**src/rtl/display_scan_ctrl.sv**
```systemverilog
// display_scan_ctrl
//   Time-multiplexing scan controller for a 4-digit seven-segment display.
//   It sequences the select lines of a shared 4:1 digit-data mux and drives
//   the matching active-low anodes. Each digit slot opens with a blanking
//   interval so the mux data can settle before its anode lights.
//
// Parameters
//   PRESCALE  clock cycles per digit slot (>= 2)
//   BLANK     blanked cycles at the start of each slot (0 <= BLANK < PRESCALE)
//
// Ports
//   clk         system clock, rising edge
//   rst         asynchronous active-high reset
//   en          scan enable; low blanks the display and freezes the digit index
//   digit_en    per-digit lit mask (bit d = 0 keeps digit d dark)
//   sel         mux select, drives 3 - d so the mux routes digit d's data
//   an          active-low digit anodes
//   blank       high while every anode is off
//   frame_tick  one-cycle pulse in the first cycle of slot 0
module display_scan_ctrl #(
  parameter int PRESCALE = 50000,
  parameter int BLANK    = 500
) (
  input  logic       clk,
  input  logic       rst,
  input  logic       en,
  input  logic [3:0] digit_en,
  output logic [1:0] sel,
  output logic [3:0] an,
  output logic       blank,
  output logic       frame_tick
);

  if (PRESCALE < 2 || BLANK < 0 || BLANK >= PRESCALE) begin : g_bad_params
    $error("display_scan_ctrl: need PRESCALE >= 2 and 0 <= BLANK < PRESCALE");
  end

  localparam int CW = $clog2(PRESCALE);
  localparam logic [CW-1:0] CNT_LAST = CW'(PRESCALE - 1);

  // S_IDLE: state (d, cnt=0) is held but the display is dark (after reset or
  // while en is low). The first enabled edge out of S_IDLE does not advance
  // the counter, so the held slot restarts with a full blank phase.
  typedef enum logic {
    S_IDLE,
    S_RUN
  } scan_state_e;

  scan_state_e   state_q, state_d;
  logic [1:0]    d_q, d_d;
  logic [CW-1:0] cnt_q, cnt_d;

  logic [1:0]    sel_q, sel_d;
  logic [3:0]    an_q, an_d;
  logic          blank_q, blank_d;
  logic          frame_tick_q, frame_tick_d;

  logic          in_show;
  logic          lit;

  always_ff @(posedge clk or posedge rst) begin
    if (rst) begin
      state_q      <= S_IDLE;
      d_q          <= '0;
      cnt_q        <= '0;
      sel_q        <= '1;
      an_q         <= '1;
      blank_q      <= 1'b1;
      frame_tick_q <= 1'b0;
    end else begin
      state_q      <= state_d;
      d_q          <= d_d;
      cnt_q        <= cnt_d;
      sel_q        <= sel_d;
      an_q         <= an_d;
      blank_q      <= blank_d;
      frame_tick_q <= frame_tick_d;
    end
  end

  always_comb begin
    state_d = state_q;
    d_d     = d_q;
    cnt_d   = cnt_q;
    if (!en) begin
      state_d = S_IDLE;
      cnt_d   = '0;
    end else if (state_q == S_IDLE) begin
      state_d = S_RUN;
      cnt_d   = '0;
    end else if (cnt_q == CNT_LAST) begin
      cnt_d = '0;
      d_d   = d_q + 2'd1;
    end else begin
      cnt_d = cnt_q + 1'b1;
    end
  end

  // Phase decode of the next counter value; with no blank interval every
  // count is in the show phase (kept out of a compare against zero).
  if (BLANK == 0) begin : g_no_blank
    assign in_show = 1'b1;
  end else begin : g_blank
    assign in_show = (cnt_d >= CW'(BLANK));
  end

  // Outputs are decoded from the next state and registered, so each output
  // matches the (d, cnt) held in the same cycle.
  always_comb begin
    lit          = en && in_show && digit_en[d_d];
    an_d         = lit ? ~(4'b0001 << d_d) : 4'b1111;
    blank_d      = ~lit;
    frame_tick_d = en && (d_d == 2'd0) && (cnt_d == '0);
    sel_d        = ~d_d;
  end

  assign sel        = sel_q;
  assign an         = an_q;
  assign blank      = blank_q;
  assign frame_tick = frame_tick_q;

endmodule
```
**config.mk**
```make
export PLATFORM = ihp-sg13g2
export DESIGN_NAME = display_scan_ctrl
export DESIGN_NICKNAME = d
export VERILOG_FILES = /design/src/rtl/display_scan_ctrl.sv
export SDC_FILE = /design/constraint.sdc
export NUM_CORES = 1
export LEC_CHECK = 0
export BUFFER_PORTS_ARGS = -buffer_cell sg13g2_buf_2
export CAP_MARGIN = 20
export CORE_MARGIN = 18
export CORE_UTILIZATION = 52
export DETAILED_ROUTE_END_ITERATION = 6
export MAX_ROUTING_LAYER = Metal4
export PLACE_DENSITY = 0.79
export SLEW_MARGIN = 10
export SYNTH_ARGS = -nofsm -noshare
export SYNTH_HDL_FRONTEND = slang
export SYNTH_SLANG_ARGS = --single-unit
export TNS_END_PERCENT = 100
```
**constraint.sdc**
```tcl
create_clock -name clk -period 1.4 [get_ports clk]
set_input_delay 0.28 -clock clk [delete_from_list [all_inputs] [get_ports clk]]
set_output_delay 0.28 -clock clk [all_outputs]
set_load 0.02 [all_outputs]
```
==> flow_summary_export.csv, run 1 <==
group,metric,value,unit
status,outcome,"finished with violations",
status,violations,"setup timing",
timing,holdWs,193,ps
logic_synthesis,synth_nets,160,
floorplanning,fp-row-count,18,
timing,finalCritPeriodShare,108,%
cts,cts_tree,"built",
pwr,ir_drop,5.60,mV
critical_path,crit_fanout,5,
logic_synthesis,yosys.area.top_type,"dfrbpq_1",
final_layout,num-nets-final,211,
placed_design,io_buffers,14,
critical_path,cp_cell_sequence,"or4_1, or4_1, nor3_2, buf_8, xor2_1, nand2_1, nor4_2",
flow_run,maxCapViolCount,0,
logic_synthesis,syn_inst,153,
floorplanning,die-width,107,um
timing,hold_viol,0,
logic_synthesis,ys_top_cells_by_area,"dfrbpq_1, nor2_1, xor2_1, xnor2_1, nor3_1",
global_route,grt_max_degree,9,
timing,fanout_violations,0,
route,vias,1204,
placed_design,pre_cts_slack,-4.74,ps
critical_path,critical_path.top_delay_family,"simple AND/OR/NAND/NOR gates",
final_layout,antennaDiodeCount,0,
route,vias_per_cell,5.93,
placed_design,hpwl,3.01,mm
critical_path,crit_path_end_kind,"flip-flop",
global_route,grt_use_total,7.32,%
global_route,antenna_found_initial,0,
floorplanning,tap_cells,0,
placed_design,dpl_cell_area,2820,um^2
route,wl_metal3,1.68,mm
final_layout,final_cell_mix,"buf_1, dfrbpq_1, nor2_1, buf_2, inv_1",
critical_path,crit_arrival,1570,ps
placed_design,routabilityCongestion,0.553,
route,ant_nets,0,
final_layout,fin_area,3060,um^2
cts,clk_pin_slew,50,ps
logic_synthesis,avgSynthCellArea,17.0,um^2
logic_synthesis,ys_seq_elements,27,
route,drtIter0Drc,89,
cts,cts-htree-levels,2,
final_layout,multi_input_area,1160,um^2
final_layout,nFillCells,231,
floorplanning,start_util,54.5,%
critical_path,cp-start-kind,"flip-flop",
route,wl_per_cell,20.2,um
cts,numCtsBuffers,5,
timing,setup_slack,-111,ps
global_route,grt.overflow.total,0,
logic_synthesis,synthesis.area,2600,um^2
timing,rsz0062_at_grt,"true",
cts,cts.sinks,27,
timing,fin_worst_skew,4.76,ps
logic_synthesis,ys.flop_type,"dfrbpq_1",
pwr,p_per_area,449,nW/um^2
logic_synthesis,seq_area_frac_synth,50.9,%
critical_path,required,1460,ps
global_route,grt_pass1_wl,6.62,mm
logic_synthesis,synthDominantCellAreaShare,50.9,%
timing,clock.fmax,662,MHz
critical_path,path_buf_inv,1,
cts,clk_latency,190,ps
timing,setup_violations,4,
critical_path,crit_path_top_delay_cell,"or4_1",
floorplanning,dieArea,11400,um^2
global_route,grt_pass1_vias,1191,
timing,worst_pin_slew,301,ps
hold_path,hp-class,"in2reg",
route,totalWireLength,4.11,mm
logic_synthesis,synth_cell_types,25,
timing,relSlewSlack,88.0,%
route,firstDrtPassIters,4,
pwr,p_leak,122,nW
cts,root_buffer,"buf_4",
critical_path,worst_path_most_repeated_cell,"or4_1",
floorplanning,core_area,4770,um^2
floorplanning,ios,15,
logic_synthesis,synth_warnings,1,
timing,slew_viol_final,0,
timing,period_needed,1510,ps
critical_path,max_stage_delay,220,ps
cts,clk_path_buf_depth,2,
final_layout,regArea,1320,um^2
route,metal2_length,2.28,mm
final_layout,drive_above_1_share,14.8,%
route,drc,0,
final_layout,area_growth,17.6,%
final_layout,final_common_cell,"buf_1",
floorplanning,die_h,107,um
route,metal4_length,153,um
critical_path,crit_type,"reg2reg",
cts,cts-hold-fix-buffers,0,
final_layout,utilization,64.1,%
-- metal layers --
metal / track usage (%) / up-vias / share of wire [%]
Metal2: 14.0 / 540 / 55
Metal1: - / 637 / -
Metal4: 0.217 / 0 / 3.7
Metal5: - / - / 0
Metal3: 7.68 / 27 / 41
-- stage by stage --
stage               TNS (ps)  power, mW  std cells
global placement           0       1.10        186
global route            -759       1.42        203
finish                  -225       1.37        203
CTS                        0       1.38        192
floorplan                  0       1.08        153
detailed placement     -4.74       1.10        186
-- worst reg2reg max path, stage delays in order (launching register included) --
cell      delay [ps]
dfrbpq_2         200
or4_1            220
or4_1            220
nor3_2           180
buf_8            130
xor2_1           180
nand2_1          110
nor4_2           130
-- what timing repair did --
action	4_1_cts	5_1_grt
gates resized for setup	1	9
pin swaps	0	10
setup buffers	0	11
setup endpoints to repair	2	6
-- registers in the layout (all words and copies together) (netlist names) --
signal,cells
state_q,1
frame_tick,1
d_q,2
cnt_q,16
an,4
blank,1
sel,2
-- power by group --
part / switching [mW] / total [mW] / internal (mW)
combinational: 0.0260 / 0.0410 / 0.0150
sequential: 0.00157 / 1.05 / 1.04
clock: 0.151 / 0.285 / 0.134
total: 0.179 / 1.37 / 1.19
-- synthesized netlist by cell type (2+ instances only) --
master and n:
nand3_1 4, inv_1 11, nand4_1 6, a21oi_1 8, or4_1 3, nand2_1 11
xor2_1 10, buf_1 4, xnor2_1 9, and4_1 2, or3_1 4, buf_8 3
nor2b_1 2, dfrbpq_1 27, nor3_1 9, and2_1 4, nand3b_1 3, o21ai_1 4
nor2_1 20, nor4_1 4
-- path summary, 6_finish.rpt --
kind | from | end | slack (ps) | depth (start not counted)
worst min-delay path | en | state_q$_DFF_PP0_ | 190 | 1
max in group asynchronous | rst | state_q$_DFF_PP0_ | 690 | 3
worst min register to register | d_q[1]$_DFF_PP0_ | sel[1]$_DFF_PP1_ | 320 | 1
min in group asynchronous | rst | sel[0]$_DFF_PP1_ | 450 | 2
worst max register to register | cnt_q[11]$_DFF_PP0_ | an[3]$_DFF_PP1_ | -110 | 7
worst max-delay path | cnt_q[11]$_DFF_PP0_ | an[3]$_DFF_PP1_ | -110 | 7
-- kinds of logic (layout without fill, tap and decap cells) --
group | after synthesis | after routing | synth area share [%]
AND/OR/NAND/NOR | 76 | 76 | 27.5
flip-flops | 27 | 27 | 50.9
XOR/XNOR | 19 | 19 | 10.6
buffers and inverters | 18 | 68 | 6.14
AO/OA/AOI/OAI | 12 | 12 | 4.19
multiplexers | 1 | 1 | 0.698
-- layout make-up --
type	instances	share of cell area, %
Timing Repair Buffer	51	14.3
Inverter	11	1.96
Clock inverter	1	0.178
Clock buffer	5	2.37
Sequential cell	27	43.3
Multi-Input combinational cell	108	37.9
No activity file was read; power rests on OpenSTA's default activity.
==> run 2, diff against run 1 <==
CORE_UTILIZATION = 58   (was 52)
PLACE_DENSITY = 0.84   (was 0.79)
clock period = 1.5 ns   (was 1.4 ns; I/O delays follow)
==> flow_summary_export.csv, run 2 (synthesis gave the netlist of run 1 again) <==
group,metric,value,unit
placed_design,routabilityCongestion,0.561,
timing,setup_slack,11.0,ps
hold_path,worst_hold_path.num_cells,1,
final_layout,final_cell_mix,"buf_1, buf_2, dfrbpq_1, nor2_1, inv_1",
cts,cts_tree,"built",
critical_path,r2r_end,"blank$_DFF_PP1_",
cts,clk_path_buf_depth,2,
floorplanning,tap_cells,0,
final_layout,largest_reg_flops,16,
cts,cts-htree-levels,2,
timing,rsz0062_at_grt,"true",
floorplanning,dieArea,10600,um^2
floorplanning,fp-row-count,17,
route,drc,0,
route,ant_nets,0,
route,drtIter0Drc,169,
pwr,p_leak,89.9,nW
global_route,grt_pass1_vias,1138,
route,firstDrtPassIters,4,
final_layout,final_common_cell,"buf_1",
final_layout,num-nets-final,207,
timing,clock.fmax,672,MHz
placed_design,pre_cts_slack,24.0,ps
global_route,antenna_found_initial,0,
timing,worst_pin_slew,291,ps
timing,finalCritPeriodShare,99.3,%
timing,setup_violations,0,
timing,holdWs,192,ps
timing,period_needed,1490,ps
timing,relSlewSlack,88.4,%
critical_path,crit_fanout,5,
cts,cts-hold-fix-buffers,0,
flow_run,maxCapViolCount,0,
timing,slew_viol_final,0,
pwr,p_per_area,408,nW/um^2
status,outcome,"finished, final reports clean",
global_route,grt.overflow.total,0,
hold_path,hp-class,"in2reg",
critical_path,required,1600,ps
timing,fanout_violations,0,
critical_path,rr_startpoint,"cnt_q[11]$_DFF_PP0_",
floorplanning,die-width,103,um
hold_path,min-delay-start,"en",
route,vias,1273,
critical_path,r2r_cells,8,
timing,hold_viol,0,
floorplanning,start_util,61.1,%
final_layout,area_growth,14.7,%
final_layout,antennaDiodeCount,0,
route,vias_per_cell,6.40,
floorplanning,ios,15,
critical_path,crit_path_end_kind,"flip-flop",
critical_path,cp-start-kind,"flip-flop",
cts,clk_latency,210,ps
global_route,grt_max_degree,9,
floorplanning,die_h,103,um
pwr,ir_drop,2.80,mV
cts,clk_pin_slew,70,ps
placed_design,dpl_cell_area,2750,um^2
global_route,grt_pass1_wl,6.80,mm
floorplanning,core_area,4260,um^2
cts,cts.sinks,27,
final_layout,fin_area,2980,um^2
critical_path,crit_arrival,1590,ps
critical_path,r2r_setup_slack,10,ps
timing,fin_worst_skew,6.27,ps
placed_design,io_buffers,14,
hold_path,min_to,"state_q$_DFF_PP0_",
critical_path,crit_start,"cnt_q[11]$_DFF_PP0_",
final_layout,top_register,"cnt_q",
cts,numCtsBuffers,5,
placed_design,hpwl,3.22,mm
global_route,grt_use_total,8.28,%
cts,root_buffer,"buf_2",
critical_path,crit_type,"reg2reg",
route,totalWireLength,4.75,mm
route,wl_per_cell,23.8,um
final_layout,drive_above_1_share,17.6,%
run 2: cell count changes in the layout (fill, tap and decap cells not counted):
cell	delta
dfrbpq_1	-4
buf_4	-5
a21oi_2	-1
nor3_1	+1
nor4_1	-1
a21oi_1	+1
nor3_2	-1
buf_2	+9
buf_8	-2
nor4_2	+1
dfrbpq_2	+4
buf_1	-6
run 2: worst max-delay path, cell delays in order, from the launching register on:
cell,delay [ps]
dfrbpq_2,210
or4_1,220
or4_1,220
nor3_2,160
buf_2,140
buf_2,100
nand3b_1,130
a21oi_2,140
nor3_1,60
run 2: metrics by stage:
step / util (%) / instances / TNS (ps) / power (mW)
6_report: 70.0 / 199 / 0 / 1.22
5_1_grt: 70.0 / 199 / -273 / 1.25
4_1_cts: 65.9 / 183 / 0 / 1.22
3_5_place_dp: 64.7 / 177 / 0 / 1.03
3_3_place_gp: 64.7 / 177 / 0 / 1.02
2_1_floorplan: - / 153 / 0 / 1.01
run 2: report_power, final:
part / total, mW / internal, mW / switching, mW
Clock: 0.208 / 0.0690 / 0.139
Sequential: 0.970 / 0.968 / 0.00191
Combinational: 0.0385 / 0.0138 / 0.0246
run 2: how the worst max path moves through the flow:
| stage | end | slack, ps |
|---|---|---|
| floorplan | an[0]$_DFF_PP1_ | 100 |
| global placement | an[3]$_DFF_PP1_ | 120 |
| detailed placement | an[3]$_DFF_PP1_ | 20 |
| CTS | an[0]$_DFF_PP1_ | 40 |
| global route | blank$_DFF_PP1_ | -70 |
| finish | blank$_DFF_PP1_ | 10 |
run 2: area by class of cell:
cell class / instances / area [um^2]
clock buffer: 5 / 45.4
fill: 216 / 1280
clock inverter: 1 / 5.44
inverter: 11 / 59.9
sequential: 27 / 1330
timing repair buffer: 47 / 383
multi-input combinational: 108 / 1160
run 2: repair_timing:
action                     CTS  global route
setup buffers                0            16
setup endpoints to repair    1             6
gates resized for setup      1             9
pin swaps                    0            11
run 2: routing by layer:
| layer | vias to the layer above | track usage (%) | routed length [um] |
|---|---|---|---|
| Metal1 | 629 | - | - |
| Metal2 | 569 | 16.5 | 2480 |
| Metal3 | 75 | 8.15 | 1770 |
| Metal4 | 0 | 0.185 | 490 |
| Metal5 | - | - | 0 |
==> run 3, diff against run 2 <==
ABC_AREA = 1   (was default)
CORE_UTILIZATION = 57   (was 58)
PLACE_DENSITY = 0.83   (was 0.84)
==> flow_summary_export.csv, run 3 <==
group,metric,value,unit
timing,setup_violations,7,
timing,fin_worst_skew,3.28,ps
timing,setup_slack,-156,ps
floorplanning,start_util,60.9,%
critical_path,required,1600,ps
placed_design,io_buffers,14,
pwr,p_per_area,415,nW/um^2
pwr,finalPower,1.20,mW
pwr,ir_drop,2.09,mV
floorplanning,die_h,100,um
global_route,grt_pass1_wl,6.75,mm
cts,root_buffer,"buf_2",
hold_path,hp-class,"in2reg",
final_layout,drive_above_1_share,21.7,%
final_layout,fin_area,2900,um^2
final_layout,final_cell_mix,"buf_1, inv_1, dfrbpq_1, buf_2, nor2_1",
final_layout,num-nets-final,225,
global_route,grt_pass1_vias,1167,
cts,cts-hold-fix-buffers,0,
logic_synthesis,seq_area_frac_synth,56.3,%
logic_synthesis,synth_nets,161,
cts,cts_tree,"built",
placed_design,hpwl,2.99,mm
logic_synthesis,ys_seq_elements,27,
logic_synthesis,syn_inst,154,
logic_synthesis,synth.most_common_cell,"inv_1",
timing,tns,-919,ps
critical_path,crit_path_end_kind,"flip-flop",
timing,relSlewSlack,91.5,%
timing,finalCritPeriodShare,110,%
final_layout,nFillCells,164,
critical_path,cp-start-kind,"flip-flop",
global_route,grt.overflow.total,0,
global_route,grt_use_total,8.72,%
final_layout,area_growth,23.3,%
placed_design,pre_cts_slack,-104,ps
cts,clk_path_buf_depth,2,
floorplanning,tap_cells,0,
placed_design,dpl_cell_area,2670,um^2
floorplanning,dieArea,10000,um^2
route,ant_nets,0,
cts,numCtsBuffers,5,
cts,clk_latency,210,ps
final_layout,top_register,"cnt_q",
route,wl_metal3,1.54,mm
logic_synthesis,yosys.area.top_type,"dfrbpq_1",
route,drtIter0Drc,127,
timing,period_needed,1660,ps
final_layout,largest_reg_flops,16,
logic_synthesis,synth_warnings,1,
logic_synthesis,synthesis.area,2350,um^2
global_route,grt_max_degree,9,
route,vias_per_cell,5.55,
logic_synthesis,ys_top_cells_by_count,"inv_1, dfrbpq_1, nor2_1",
cts,cts.sinks,27,
logic_synthesis,ys_top_cells_by_area,"dfrbpq_1, nor2_1, inv_1, nand2_1, nand3_1",
route,firstDrtPassIters,4,
floorplanning,fp-row-count,16,
floorplanning,die-width,100,um
placed_design,dp_cells,195,
critical_path,crit_type,"reg2reg",
route,metal4_length,233,um
global_route,antenna_found_initial,0,
logic_synthesis,synthDominantCellAreaShare,56.3,%
route,vias,1204,
route,totalWireLength,4.15,mm
timing,hold_viol,0,
logic_synthesis,synth_cell_types,20,
final_layout,utilization,75.1,%
pwr,p_leak,76.6,nW
timing,fanout_violations,0,
route,drc,0,
timing,holdWs,187,ps
timing,clock.fmax,604,MHz
floorplanning,ios,15,
final_layout,antennaDiodeCount,0,
timing,rsz0062_at_grt,"true",
critical_path,crit_fanout,5,
final_layout,final_common_cell,"buf_1",
critical_path,crit_arrival,1760,ps
cts,clk_pin_slew,70,ps
timing,worst_pin_slew,213,ps
floorplanning,core_area,3860,um^2
status,outcome,"finished with violations",
status,violations,"setup timing",
route,metal2_length,2.37,mm
timing,slew_viol_final,0,
logic_synthesis,avgSynthCellArea,15.3,um^2
cts,cts-htree-levels,2,
flow_run,maxCapViolCount,0,
final_layout,finalNonFillerCells,217,
placed_design,routabilityCongestion,0.553,
logic_synthesis,ys.flop_type,"dfrbpq_1",
route,wl_per_cell,19.1,um
-- run 3: changes by cell type after synthesis, sizes merged, moves of 8 or more --
cell / previous run / this run
xnor2: 9 / 1
nand3: 4 / 12
inv: 11 / 32
nand2: 11 / 21
a21oi: 8 / 0
xor2: 10 / 0
-- run 3: layer usage --
metal / vias to the layer above / GRT usage [%] / part of all wire [%]
Metal5: - / - / 0
Metal4: 0 / 0.448 / 5.6
Metal3: 56 / 8.21 / 37
Metal2: 513 / 17.7 / 57
Metal1: 635 / - / -
-- run 3: critical path, stage by stage (launching register included) --
cell,delay [ps]
dfrbpq_2,210
nand2_2,60
nor3_2,120
nand4_1,200
nor3_2,180
nand4_1,170
inv_1,90
nand3_1,90
nand3_1,60
nand2_1,70
nor2_2,80
nand3_1,100
nand2_2,80
nor2b_1,40
-- run 3: cell type report --
cell class,count,area (um^2),share of cell area (%)
multi-input cells,95,894,30.9
clock inverters,1,5.44,0.188
clock buffers,5,45.4,1.56
repair buffers,57,446,15.4
flip-flops and latches,27,1330,45.7
inverters,32,181,6.26
-- run 3: report_power, final --
part | switching (mW) | total (mW) | internal (mW)
Clock | 0.141 | 0.210 | 0.0691
Combinational | 0.0220 | 0.0336 | 0.0116
Sequential | 0.00112 | 0.959 | 0.958
-- run 3: cell families (layout without fill, tap and decap cells) --
| group | Yosys count | count (layout) | share of synthesized area, % |
|---|---|---|---|
| and+or+nand+nor | 90 | 90 | 33.8 |
| AOI/OAI and AO/OA | 4 | 4 | 1.77 |
| xor gates and xnor gates | 1 | 1 | 0.617 |
| DFF | 27 | 27 | 56.3 |
| buffers and inverters | 32 | 95 | 7.56 |
-- run 3: path summary, 6_finish.rpt --
| kind | start | endpoint | slack (ps) | cells past startpoint |
|---|---|---|---|---|
| worst min-delay path | en | state_q$_DFF_PP0_ | 190 | 1 |
| min in group asynchronous | rst | cnt_q[5]$_DFF_PP0_ | 450 | 2 |
| max in group asynchronous | rst | cnt_q[6]$_DFF_PP0_ | 810 | 3 |
| worst max register to register | cnt_q[0]$_DFF_PP0_ | an[3]$_DFF_PP1_ | -160 | 13 |
| worst min register to register | d_q[1]$_DFF_PP0_ | an[1]$_DFF_PP1_ | 350 | 2 |
| worst max-delay path | cnt_q[0]$_DFF_PP0_ | an[3]$_DFF_PP1_ | -160 | 13 |
-- run 3: what timing repair did --
action                     in CTS  in global routing
setup endpoints to repair       6                 10
resized for setup               5                 10
pin swaps                       8                  6
setup buffers                  15                  4
